[config.mk]
export PLATFORM = asap7
export DESIGN_NAME = inport_ioc_flt
export DESIGN_NICKNAME = d
export VERILOG_FILES = /design/src/rtl/inport_ioc_flt.sv
export SDC_FILE = /design/constraint.sdc
export NUM_CORES = 1
export LEC_CHECK = 0
export ABC_AREA = 1
export BUFFER_PORTS_ARGS = -buffer_cell BUFx2_ASAP7_75t_R
export CORE_MARGIN = 0.5
export CORE_UTILIZATION = 55
export CORNER = BC
export DETAILED_ROUTE_END_ITERATION = 16
export MAX_ROUTING_LAYER = M5
export PLACE_DENSITY = 0.77
export SYNTH_ARGS = -nofsm -noshare
export SYNTH_HDL_FRONTEND = slang
export SYNTH_SLANG_ARGS = --single-unit
[constraint.sdc]
# times in ps, capacitances in fF
create_clock -name clk -period 202 [get_ports clk]
set_input_delay 30.3 -clock clk [delete_from_list [all_inputs] [get_ports clk]]
set_output_delay 30.3 -clock clk [all_outputs]
set_load 5 [all_outputs]
[src/rtl/inport_ioc_flt.sv]
// inport_ioc_flt -- interrupt-on-change input port with filtering.
//
// Each external input passes through a synchronizer and a per-bit glitch
// filter. An accepted level change can set a sticky pending flag, selected
// per bit and per direction. The port exposes three bus registers:
//   ADDR   : filtered input value          (read only)
//   ADDR+1 : pending flags                 (read, write-1-to-clear)
//   ADDR+2 : interrupt mask                (read/write)
// port_out is zero whenever the port is not being read, so it can be
// OR-combined with the other ports on the bus.
//
// Ports:
//   clk           system clock
//   rst           synchronous active-high reset
//   address       bus address
//   ren / wen     read / write strobes
//   data_in       bus write data
//   port_in       asynchronous external inputs (WIDTH bits)
//   ioc_pos_conf  per-bit rising-edge flag enable
//   ioc_neg_conf  per-bit falling-edge flag enable
//   port_out      registered read data, one clock after ren
//   int_out       interrupt request, |(flags & mask)
//   int_ack       clears all pending flags
module inport_ioc_flt #(
  parameter logic [7:0] ADDR        = 8'h03,
  parameter int         WIDTH       = 8,
  parameter int         SYNC_STAGES = 2,
  parameter int         FILT_CYCLES = 3
) (
  input  logic             clk,
  input  logic             rst,
  input  logic [7:0]       address,
  input  logic             ren,
  input  logic             wen,
  input  logic [7:0]       data_in,
  input  logic [WIDTH-1:0] port_in,
  input  logic [WIDTH-1:0] ioc_pos_conf,
  input  logic [WIDTH-1:0] ioc_neg_conf,
  output logic [7:0]       port_out,
  output logic             int_out,
  input  logic             int_ack
);

  // Register addresses wrap modulo 256 through the 8-bit arithmetic.
  localparam logic [7:0] ADDR_FLG   = ADDR + 8'd1;
  localparam logic [7:0] ADDR_MSK   = ADDR + 8'd2;
  localparam logic [2:0] PRIME_LAST = 3'(SYNC_STAGES);
  localparam logic [3:0] FILT_LAST  = (FILT_CYCLES > 0) ? 4'(FILT_CYCLES - 1) : 4'd0;

  logic [WIDTH-1:0] r_sync [SYNC_STAGES];
  logic [WIDTH-1:0] r_filt;
  logic [WIDTH-1:0] r_flags;
  logic [WIDTH-1:0] r_mask;
  logic [3:0]       r_cnt [WIDTH];
  logic [2:0]       r_prime_cnt;
  logic             r_primed;
  logic [7:0]       r_port_out;

  logic [WIDTH-1:0] w_sync;
  logic [WIDTH-1:0] w_filt_nxt;
  logic [3:0]       w_cnt_nxt [WIDTH];
  logic [WIDTH-1:0] w_evt;
  logic [WIDTH-1:0] w_rise;
  logic [WIDTH-1:0] w_fall;
  logic [WIDTH-1:0] w_set;
  logic [WIDTH-1:0] w_clr;
  logic [WIDTH-1:0] w_flags_nxt;
  logic             w_wr_flg;
  logic             w_wr_msk;
  logic             w_unused;

  // Bus bits at WIDTH and above are ignored on writes.
  assign w_unused = ^data_in;

  function automatic logic [7:0] zext(input logic [WIDTH-1:0] v);
    logic [7:0] r;
    r = '0;
    r[WIDTH-1:0] = v;
    return r;
  endfunction

  // Stage: input synchronizer chain
  always_ff @(posedge clk) begin
    if (rst) begin
      for (int s = 0; s < SYNC_STAGES; s++) r_sync[s] <= '0;
    end else begin
      r_sync[0] <= port_in;
      for (int s = 1; s < SYNC_STAGES; s++) r_sync[s] <= r_sync[s-1];
    end
  end

  assign w_sync = r_sync[SYNC_STAGES-1];

  // Stage: glitch filter. Until primed, the filter only waits for the
  // synchronizer to fill and then loads its output without raising events,
  // so inputs already high at reset release do not interrupt.
  always_comb begin
    w_filt_nxt = r_filt;
    for (int i = 0; i < WIDTH; i++) w_cnt_nxt[i] = r_cnt[i];
    if (!r_primed) begin
      if (r_prime_cnt == PRIME_LAST) w_filt_nxt = w_sync;
    end else begin
      for (int i = 0; i < WIDTH; i++) begin
        if (FILT_CYCLES == 0) begin
          w_filt_nxt[i] = w_sync[i];
        end else if (w_sync[i] == r_filt[i]) begin
          w_cnt_nxt[i] = 4'd0;
        end else if (r_cnt[i] == FILT_LAST) begin
          w_filt_nxt[i] = w_sync[i];
          w_cnt_nxt[i]  = 4'd0;
        end else begin
          w_cnt_nxt[i] = r_cnt[i] + 4'd1;
        end
      end
    end
  end

  assign w_evt  = r_primed ? (w_filt_nxt ^ r_filt) : '0;
  assign w_rise = w_evt & w_filt_nxt;
  assign w_fall = w_evt & r_filt;
  assign w_set  = (w_rise & ioc_pos_conf) | (w_fall & ioc_neg_conf);

  assign w_wr_flg = wen && (address == ADDR_FLG);
  assign w_wr_msk = wen && (address == ADDR_MSK);
  assign w_clr    = int_ack  ? {WIDTH{1'b1}} :
                    w_wr_flg ? data_in[WIDTH-1:0] : '0;
  // A set event in the same cycle wins over any clear.
  assign w_flags_nxt = (r_flags & ~w_clr) | w_set;

  // Stage: flags, mask, priming and registered read data
  always_ff @(posedge clk) begin
    if (rst) begin
      r_filt      <= '0;
      for (int i = 0; i < WIDTH; i++) r_cnt[i] <= 4'd0;
      r_flags     <= '0;
      r_mask      <= '1;
      r_prime_cnt <= 3'd0;
      r_primed    <= 1'b0;
      r_port_out  <= 8'd0;
    end else begin
      r_filt  <= w_filt_nxt;
      for (int i = 0; i < WIDTH; i++) r_cnt[i] <= w_cnt_nxt[i];
      r_flags <= w_flags_nxt;
      if (w_wr_msk) r_mask <= data_in[WIDTH-1:0];
      if (!r_primed) begin
        if (r_prime_cnt == PRIME_LAST) r_primed <= 1'b1;
        else                           r_prime_cnt <= r_prime_cnt + 3'd1;
      end
      // Reads see pre-edge state, so a read+clear returns the old flags.
      if (ren && address == ADDR)          r_port_out <= zext(r_filt);
      else if (ren && address == ADDR_FLG) r_port_out <= zext(r_flags);
      else if (ren && address == ADDR_MSK) r_port_out <= zext(r_mask);
      else                                 r_port_out <= 8'd0;
    end
  end

  assign port_out = r_port_out;
  assign int_out  = |(r_flags & r_mask);

endmodule

==> out/qor.yml, run 1 <==
dp_cells: 699
yosysTopAreaCell: "DFFHQNx1"
multi_input_area_um2: 41.6
finalNonFillerCells: 737
fin_area_um2: 81.1
cp.buffers_inverters: 2
dr_wl_m3_um: 611
drt-m2-wl_um: 464
drtIter0Drc: 81
coreArea_um2: 129
vias: 4903
path_max_fanout: 2
p_switching_mw: 0.506
synth_seq_cells: 84
ant_nets: 0
first_global_vias: 4648
cts_tree: "done"
grt_max_degree: 39
fin_crit_ps: 200
avgSynthCellArea_um2: 0.126
crit_path_end_kind: "output pin"
clk_pin_slew_ps: 19
portBuffers: 53
cts.path.max_buffers: 2
crit_chain: "INVx1, AO22x2, OR5x1, BUFx3"
worst_pin_slew_ps: 82.8
clk_latency_ps: 48
setup_tns_ps: 0
dpl_cell_area_um2: 77.6
fillers: 642
globalRouteTotalUtil_pct: 13.4
start_util_pct: 55.5
gp_congestion: 0.583
powerDensity_mw_per_mm2: 19600
synth-async-reset-ratio_pct: 0
whs_ps: 3.23
finClkSkew_ps: 3.17
ys_types: 34
synth.cell_area_um2: 71.4
status: "completed"
hp-class: "in -> reg"
crit_family: "flip-flops"
cts_buffers: 9
switching_share_pct: 31.9
ys_warn_count: 1
area_growth_pct: 13.6
cts-root-buf: "BUFx4"
hold_viol: 0
p_clk_share_pct: 26.0
vias_per_cell: 6.65
cp.required_ps: 172
leakagePower_nw: 51.6
final_net_count: 694
drc_errors: 0
startpoint_type: "register"
relSlewSlack_pct: 74.1
power.share.sequential_pct: 45.2
yosys-top-cells-area: "DFFHQNx1 34%, OAI21x1 9.3%, AOI21x1 8.7%"
synth_most_common_cell: "DFFHQNx1"
yosysTopAreaCellShare_pct: 34.3
routed_wl_um: 1190
synthesis.instances: 565
power_frac_comb_pct: 28.8
ys.flop_type: "DFFHQNx1"
final_util_pct: 63.1
grt_overflow: 0
drive_above_1_share_pct: 29.7
critical_path_class: "reg -> out"
yosysSeqAreaShare_pct: 34.3
synthTopCellsByCount: "84 x DFFHQNx1, 72 x INVx1, 58 x NAND2x1"
die_w_um: 12.4
pin_count: 54
max_cap_viol_count: 0
antenna_cells: 0
seq_area_um2: 24.5
arrival_ps: 169
die_area_um2: 154
grt_pass1_wl_um: 2010
period_share_pct: 98.8
slowest_stage: "DFFHQNx1"
avgRoutedWirePerCell_um: 1.62
drv_slew: 0
syn-num-nets: 610
cpPeakStageDelay_ps: 41
rows: 42
setup_viol: 0
hpwl_um: 932
timing.fmax_ghz: 5.01
die_h_um: 12.4
vdd_drop_max_v: 0.00606
wl_m4_um: 81
rsz0062_at_grt: "true"
cts_sinks: 84
drtPass1Iterations: 2
internal_power_mw: 1.08
htree_levels: 3
worst min-delay path: stages:
cell and delay, ps:
BUFx2 10, BUFx2 12, AND2x2 12
worst paths after layout:
| path | depth (start not counted) | endpoint | slack [ps] | from |
|---|---|---|---|---|
| worst min register to register | 1 | r_sync[0][12]$_SDFF_PP0_ | 33 | r_sync[0][4]$_SDFF_PP0_ |
| worst max register to register | 4 | r_cnt[1][15]$_SDFFE_PP0P_ | 19 | r_primed$_SDFF_PP0_ |
| worst max-delay path | 4 | int_out | 2 | r_flags[0]$_SDFF_PP0_ |
| worst min-delay path | 3 | r_sync[0][4]$_SDFF_PP0_ | 3 | port_in[4] |
per-stage QoR:
| stage | power [mW] | setup slack (ps) |
|---|---|---|
| detailed placement | 1.19 | 23.2 |
| floorplan | 1.12 | 22.1 |
| finish | 1.59 | 2.36 |
| global route | 1.63 | -3.44 |
| CTS | 1.59 | 0.195 |
| global placement | 1.18 | 27.7 |
final cells by class:
type	instances	area share [%]
Multi-Input combinational cell	384	51.2
Sequential cell	84	30.2
Timing Repair Buffer	93	9.02
Inverter	77	4.37
Tap cell	84	3.02
Clock buffer	15	2.17
layer usage:
layer | vias to the layer above | part of all wire, % | global-route usage, %
M7 | - | 0 | -
M6 | 0 | 0 | -
M1 | 2022 | - | -
M3 | 207 | 51 | 21.2
M2 | 2621 | 39 | 23.0
M5 | 0 | 2.9 | 3.55
M4 | 53 | 6.8 | 2.27
flip-flops by register name, indices dropped and copies added, names as in the netlist:
name / count
r_prime_cnt: 3
r_mask: 8
r_cnt: 32
r_filt: 8
r_flags: 8
r_sync: 16
port_out: 8
r_primed: 1
placed cells by master (no fill, tap or decap), types with 12 or more instances in the layout:
cell type,count
AO21x1,12
INVx1,72
AND3x1,21
XOR2x2,21
OAI21x1,57
NAND3x1,19
BUFx2,70
NAND2x1,58
AOI21x1,53
BUFx3,22
NOR2x1,49
AND2x2,30
OA21x2,19
DFFHQNx1,84
kinds of logic (layout without fill, tap and decap cells):
kind of cell           after synthesis  in the layout  synth area share, %
flip-flops                          84             84                 34.3
buffers and inverters               97            185                 7.51
AO/OA/AOI/OAI                      152            152                 24.2
XOR/XNOR                            25             25                 5.61
AND/OR/NAND/NOR                    207            207                 28.3
power groups by stage:
stage | logic, mW | registers [mW] | clock network [mW]
detailed placement | 0.447 | 0.742 | 0
finish | 0.457 | 0.718 | 0.414
global route | 0.475 | 0.720 | 0.436
global placement | 0.441 | 0.741 | 0
floorplan | 0.380 | 0.737 | 0
CTS | 0.458 | 0.718 | 0.418
repair_timing:
item                                    in CTS  in global routing
hold buffers                                16                  0
resized for setup                            1                  1
endpoints found under the setup margin       1                  1
hold endpoints to repair                    16                  0
pin swaps                                    0                  1
setup buffers                                7                  0
Power figures use the tool's default switching activity.
==> inputs of run 2 (changes only) <==
- ABC_AREA: 1 -> 0
==> run 2 against run 1 <==
  * First-iteration DRC count is 38% higher
  * Sequential share of layout area is 3.9 points higher
  * Critical path depth is 1 lower
  * Critical path type unchanged
  * Largest cell class unchanged
  * Highest routed layer unchanged
==> out/qor.yml, run 2 <==
synthTopCellsByCount: "84 x DFFHQNx1, 55 x OR3x1, 49 x INVx1"  # was 84 x DFFHQNx1, 72 x INVx1, 58 x NAND2x1
powerDensity_mw_per_mm2: 23700  # was 19,600 mW/mm2
grt_pass1_wl_um: 1820  # was 2010 um
avgRoutedWirePerCell_um: 1.74  # was 1.62 um
gp_congestion: 0.594  # was 0.583
dp_cells: 612  # was 699
leakagePower_nw: 44.2  # was 51.6 nW
globalRouteTotalUtil_pct: 13.3  # was 13.4%
cts_buffers: 9  # unchanged
max_cap_viol_count: 0  # unchanged
ys_warn_count: 1  # unchanged
vias: 4378  # was 4,903
die_w_um: 11.8  # was 12.4 um
cts.path.max_buffers: 2  # unchanged
hold_viol: 0  # unchanged
vdd_drop_max_v: 0.0130  # was 0.00606 V
drt-m2-wl_um: 432  # was 464 um
grt_overflow: 0  # unchanged
finalNonFillerCells: 639  # was 737
htree_levels: 3  # unchanged
r2r_start: "r_primed$_SDFF_PP0_"  # unchanged
clk_latency_ps: 49  # was 48 ps
start_util_pct: 56.6  # was 55.5%
die_h_um: 11.8  # was 12.4 um
finClkSkew_ps: 3.66  # was 3.17 ps
grtUsagem3_pct: 21.2  # about the same
slowest_stage: "DFFHQNx1"  # unchanged
yosys-top-cells-area: "DFFHQNx1 38%, OR3x1 7.5%, NOR2x1 5.2%"  # was DFFHQNx1 34%, OAI21x1 9.3%, AOI21x1 8.7%
final_cell_mix: "84 x DFFHQNx1, 65 x BUFx2, 55 x OR3x1"  # was 84 x DFFHQNx1, 72 x INVx1, 70 x BUFx2
synthesis.instances: 495  # was 565
avgSynthCellArea_um2: 0.129  # was 0.126 um2
rsz0062_at_grt: "false"  # was true
yosysTopAreaCell: "DFFHQNx1"  # unchanged
p_switching_mw: 0.553  # was 0.506 mW
portBuffers: 53  # unchanged
arrival_ps: 162  # was 169 ps
first_global_vias: 4244  # was 4,648
coreArea_um2: 113  # was 129 um2
cts_setup_buffers: 0  # was 7
drv_slew: 0  # unchanged
ys.flop_type: "DFFHQNx1"  # unchanged
fin_crit_ps: 192  # was 200 ps
reg_top3: "r_cnt x32, r_sync x16"  # unchanged
dp_slack_ps: 10.1  # was 23.2 ps
routed_wl_um: 1110  # was 1190 um
fin_area_um2: 71.8  # was 81.1 um2
largest_register: "r_cnt"  # unchanged
ys_types: 31  # was 34
rows: 39  # was 42
yosysSeqAreaShare_pct: 38.3  # was 34.3%
drive_above_1_share_pct: 34.8  # was 29.7%
cts_tree: "done"  # unchanged
relSlewSlack_pct: 76.8  # was 74.1%
cp.buffers_inverters: 1  # was 2
antenna_cells: 0  # unchanged
area_growth_pct: 12.1  # was 13.6%
cts_sinks: 84  # unchanged
power.share.sequential_pct: 46.6  # was 45.2%
timing.fmax_ghz: 5.20  # was 5.01 GHz
internal_power_mw: 1.15  # was 1.08 mW
grtUsagem2_pct: 22.4  # was 23.0%
syn-num-nets: 540  # was 610
grt.m4_usage_pct: 3.61  # was 2.27%
grt-busiest-layer: "M2"  # unchanged
layout_commonest_cell: "DFFHQNx1"  # unchanged
hp-start: "data_in[3]"  # was port_in[4]
die_area_um2: 139  # was 154 um2
critical_path_class: "reg -> out"  # unchanged
layout_setup_ws_ps: 9.52  # was 2.36 ps
crit_path_end_kind: "output pin"  # unchanged
synth-async-reset-ratio_pct: 0  # unchanged
grt_max_degree: 37  # was 39
final_net_count: 601  # was 694
drtIter0Drc: 112  # was 81
crit_path_start: "r_flags[6]$_SDFF_PP0_"  # was r_flags[0]$_SDFF_PP0_
p_clk_share_pct: 23.2  # was 26.0%
period_share_pct: 95.3  # was 98.8%
worst_pin_slew_ps: 74.4  # was 82.8 ps
drtPass1Iterations: 3  # was 2
whs_ps: 1.66  # was 3.23 ps
pin_count: 54  # unchanged
setup_viol: 0  # unchanged
wl_m4_um: 78  # was 81 um
synth_most_common_cell: "DFFHQNx1"  # unchanged
power_frac_comb_pct: 30.2  # was 28.8%
synth.cell_area_um2: 64.0  # was 71.4 um2
dpl_cell_area_um2: 69.3  # was 77.6 um2
dr_wl_m3_um: 567  # was 611 um
crit_family: "flip-flops"  # unchanged
cts-root-buf: "BUFx4"  # unchanged
vias_per_cell: 6.85  # was 6.65
cp.required_ps: 172  # about the same
ant_nets: 0  # unchanged
largest_reg_flops: 32  # unchanged
switching_share_pct: 32.6  # was 31.9%
crit_chain: "OAI22x1, OR4x1, BUFx2"  # was INVx1, AO22x2, OR5x1, BUFx3
path_max_fanout: 3  # was 2
drc_errors: 0  # unchanged
yosysTopAreaCellShare_pct: 38.3  # was 34.3%
cpPeakStageDelay_ps: 50  # was 41 ps
status: "completed"  # unchanged
fillers: 581  # was 642
synth_seq_cells: 84  # unchanged
clk_pin_slew_ps: 18  # was 19 ps
hp-class: "in -> reg"  # unchanged
setup_tns_ps: 0  # unchanged
startpoint_type: "register"  # unchanged
hpwl_um: 817  # was 932 um
[run 2: changes by cell type after synthesis, sizes merged, moves of 9 or more]
cell / change
AO21: +20
AOI21: -37
BUF: +9
INV: -26
NAND2: -26
NAND3: -19
NOR2: -10
OAI21: -49
OAI22: +11
OR2: +12
OR3: +50
XNOR2: +12
XOR2: -15
[run 2: path summary, 6_finish.rpt]
| kind | to | slack [ps] | depth (start not counted) |
|---|---|---|---|
| max | int_out | 10 | 3 |
| max reg2reg | r_flags[0]$_SDFF_PP0_ | 18 | 6 |
| min reg2reg | r_sync[0][13]$_SDFF_PP0_ | 30 | 1 |
| min | r_flags[3]$_SDFF_PP0_ | 2 | 3 |
[run 2: power by group through the flow]
| stage | logic (mW) | registers [mW] | clock network, mW |
|---|---|---|---|
| after floorplan | 0.486 | 0.774 | 0 |
| after global placement | 0.501 | 0.814 | 0 |
| after detailed placement | 0.507 | 0.816 | 0 |
| after CTS | 0.513 | 0.791 | 0.397 |
| after global routing | 0.534 | 0.796 | 0.413 |
| final | 0.513 | 0.791 | 0.394 |
[run 2: cell families after synthesis]
family | share of synthesized area, %
AND/OR/NAND/NOR | 27.8
AO/OA/AOI/OAI | 21.3
flip-flops | 38.3
buffers and inverters | 7.17
XOR/XNOR | 5.51
[run 2: tightest hold or removal path: cells and delay by family]
kind,cells,cell delay (ps)
AOI/OAI and AO/OA,2,21
buffers and inverters,1,11
[run 2: routing by layer]
layer,up-vias,part of all wire (%)
M7,-,0
M6,0,0
M5,0,2.7
M4,48,7.0
M3,191,51
M2,2335,39
M1,1804,-
[run 2: layout make-up]
type	instances	area [um2]	area share (%)
clock inverter	3	0.219	0.305
clock buffer	13	1.46	2.03
inverter	51	2.26	3.15
sequential	84	24.5	34.1
tap	78	2.27	3.17
timing repair buffer	79	6.15	8.57
multi-input combinational	331	34.9	48.7
[run 2: timing repair]
action,4_1_cts,5_1_grt
gates resized for setup,0,0
setup endpoints to repair,0,0
hold endpoints to repair,11,0
hold buffers,11,0
[run 2: metrics by stage]
step | util, % | power, mW
after floorplan | - | 1.26
after global placement | 61.3 | 1.32
after detailed placement | 61.3 | 1.32
after CTS | 63.4 | 1.70
after global routing | 63.4 | 1.74
final | 63.4 | 1.70
==> inputs of run 3 (changes only) <==
- CORE_UTILIZATION: 55 -> 53
- CTS_CLUSTER_DIAMETER: unset -> 5
- PLACE_DENSITY: 0.77 -> 0.78
- clock period: 202 -> 160 ps (I/O delays scaled with it)
==> run 3 against run 2 <==
  * The flow now finishes with violations (negative setup slack)
  * Sequential share of layout area decreased by 4.0 points
  * Clock power grew 81%
  * Critical path depth unchanged
  * Register-to-register slack got worse by 33 ps
  * Via count increased by 11%
  * Flip-flop and latch count did not move
  * Setup slack got worse by 29 ps
  * Total power up 56%
  * Hold slack improved by 3.4 ps
  * Critical path type unchanged
  * Critical endpoint unchanged
  * Largest cell class unchanged
==> out/qor.yml, run 3 (synthesis results as in run 2) <==
status: "finished with violations"  # was completed
failed_checks: "negative setup slack"
cts_buffers: 9  # unchanged
holdPathStages: 4  # was 3
largest_reg_flops: 32  # unchanged
setup_tns_ps: -186  # was 0 ps
crit_path_end_kind: "output pin"  # unchanged
arrival_ps: 155  # was 162 ps
powerDensity_mw_per_mm2: 32600  # was 23,700 mW/mm2
drtIter0Drc: 64  # was 112
clk_latency_ps: 50  # was 49 ps
cts_sinks: 84  # unchanged
grt.m4_usage_pct: 2.12  # was 3.61%
grtUsagem3_pct: 22.6  # was 21.2%
reg2reg_depth: 5  # was 6
final_net_count: 685  # was 601
timing.fmax_ghz: 5.58
largest_register: "r_cnt"  # unchanged
cp.required_ps: 136  # was 172 ps
reg_top3: "r_cnt x32, r_sync x16"  # unchanged
first_global_vias: 4694  # was 4,244
avgRoutedWirePerCell_um: 1.73  # was 1.74 um
multi_input_area_um2: 35.3  # was 34.9 um2
power_frac_comb_pct: 36.2  # was 30.2%
critical_path_class: "reg -> out"  # unchanged
portBuffers: 53  # unchanged
drv_slew: 0  # unchanged
clk_pin_slew_ps: 22  # was 18 ps
ant_nets: 0  # unchanged
layout_setup_ws_ps: -19.2  # was 9.52 ps
coreArea_um2: 118  # was 113 um2
crit_chain: "OAI22x1, OR4x1, BUFx3"  # was OAI22x1, OR4x1, BUFx2
seq_area_um2: 24.5  # about the same
cts_tree: "done"  # unchanged
period_share_pct: 112
relSlewSlack_pct: 82.0  # was 76.8%
fillers: 553  # was 581
rsz0062_at_grt: "true"  # was false
die_area_um2: 144  # was 139 um2
grt-busiest-layer: "M2"  # unchanged
die_w_um: 12.0  # was 11.8 um
switching_share_pct: 30.7  # was 32.6%
internal_power_mw: 1.84  # was 1.15 mW
slowest_stage: "DFFHQNx1"  # unchanged
pin_count: 54  # unchanged
grt_pass1_wl_um: 2020  # was 1820 um
hp-class: "in -> reg"  # unchanged
dp_slack_ps: -23.8  # was 10.1 ps
finalNonFillerCells: 725  # was 639
leakagePower_nw: 56.3  # was 44.2 nW
vias_per_cell: 6.71  # was 6.85
drive_above_1_share_pct: 43.9  # was 34.8%
globalRouteTotalUtil_pct: 13.8  # was 13.3%
rows: 40  # was 39
final_cell_mix: "83 x DFFHQNx1, 78 x BUFx2, 62 x BUFx3"  # was 84 x DFFHQNx1, 65 x BUFx2, 55 x OR3x1
finClkSkew_ps: 3.69  # was 3.66 ps
p_clk_share_pct: 26.9  # was 23.2%
grtUsagem2_pct: 22.9  # was 22.4%
die_h_um: 12.0  # was 11.8 um
p_switching_mw: 0.814  # was 0.553 mW
hold_viol: 0  # unchanged
gp_congestion: 0.606  # was 0.594
fin_crit_ps: 179
grt_overflow: 0  # unchanged
routed_wl_um: 1250  # was 1110 um
drc_errors: 0  # unchanged
antenna_cells: 0  # unchanged
layout_commonest_cell: "DFFHQNx1"  # unchanged
power.share.sequential_pct: 36.9  # was 46.6%
path_max_fanout: 3  # unchanged
max_cap_viol_count: 0  # unchanged
vias: 4867  # was 4,378
cpPeakStageDelay_ps: 48  # was 50 ps
dpl_cell_area_um2: 72.9  # was 69.3 um2
setup_viol: 19  # was 0
cts.path.max_buffers: 2  # unchanged
htree_levels: 3  # unchanged
cts-root-buf: "BUFx4"  # unchanged
area_growth_pct: 27.1  # was 12.1%
hpwl_um: 861  # was 817 um
drtPass1Iterations: 3  # unchanged
start_util_pct: 54.3  # was 56.6%
fin_area_um2: 81.4  # was 71.8 um2
startpoint_type: "register"  # unchanged
dp_cells: 655  # was 612
worst_pin_slew_ps: 57.5  # was 74.4 ps
vdd_drop_max_v: 0.0141  # was 0.0130 V
grt_max_degree: 29  # was 37
==> run 3: changes by cell type in the layout (fill, tap and decap cells not counted), sizes merged <==
cell  change
OA31      +1
BUF      +82
INV       +1
==> run 3: path summary, 6_finish.rpt <==
check                                             start  slack, ps                       end
worst max register to register      r_primed$_SDFF_PP0_        -16     r_flags[4]$_SDFF_PP0_
worst min register to register  r_sync[0][2]$_SDFF_PP0_         32  r_sync[0][10]$_SDFF_PP0_
worst min-delay path                    ioc_pos_conf[3]          5     r_flags[3]$_SDFF_PP0_
worst max-delay path             r_mask[1]$_SDFFE_PP1P_        -19                   int_out
==> run 3: power groups by stage <==
stage	clock network, mW	registers (mW)	logic, mW
after floorplan	0	0.978	0.625
after global placement	0	1.01	0.748
after detailed placement	0	1.01	0.760
after CTS	0.714	0.977	0.870
after global routing	0.739	0.984	0.990
final	0.713	0.979	0.959
==> run 3: area by class of cell <==
class	count	area share, %
flip-flops and latches	84	30.1
repair buffers	161	17.5
well taps	80	2.87
repair inverters	1	0.143
clock inverters	3	0.412
multi-input cells	332	43.3
clock buffers	13	2.78
inverters	51	2.87
==> run 3: worst max-delay path: cells and delay by family (launching register included) <==
family,cells,cell delay (ps)
flip-flops,1,48
AND/OR/NAND/NOR,1,28
buffers and inverters,1,18
AO/OA/AOI/OAI,1,11
==> run 3: metrics by stage <==
stage | power [mW] | hold WS (ps) | utilization (%)
finish | 2.65 | 5.07 | 69.1
CTS | 2.56 | 3.20 | 67.6
global placement | 1.76 | 33.1 | 61.9
detailed placement | 1.77 | 33.0 | 61.9
floorplan | 1.60 | 26.2 | -
global route | 2.71 | 2.73 | 69.1
==> run 3: layer usage <==
| layer | vias up | wire length (um) | part of all wire (%) |
|---|---|---|---|
| M4 | 47 | 91 | 7.3 |
| M5 | 0 | 41 | 3.3 |
| M6 | 0 | 0 | 0 |
| M2 | 2594 | 465 | 37 |
| M1 | 1975 | - | - |
| M3 | 251 | 653 | 52 |
| M7 | - | 0 | 0 |
==> run 3: repair_timing <==
item / CTS / global route
setup endpoints to repair: 10 / 23
endpoints found under the hold margin: 16 / 0
cloned: 2 / 5
setup buffers: 16 / 7
pin swaps: 15 / 15
hold buffers: 24 / 0
resized for setup: 22 / 13
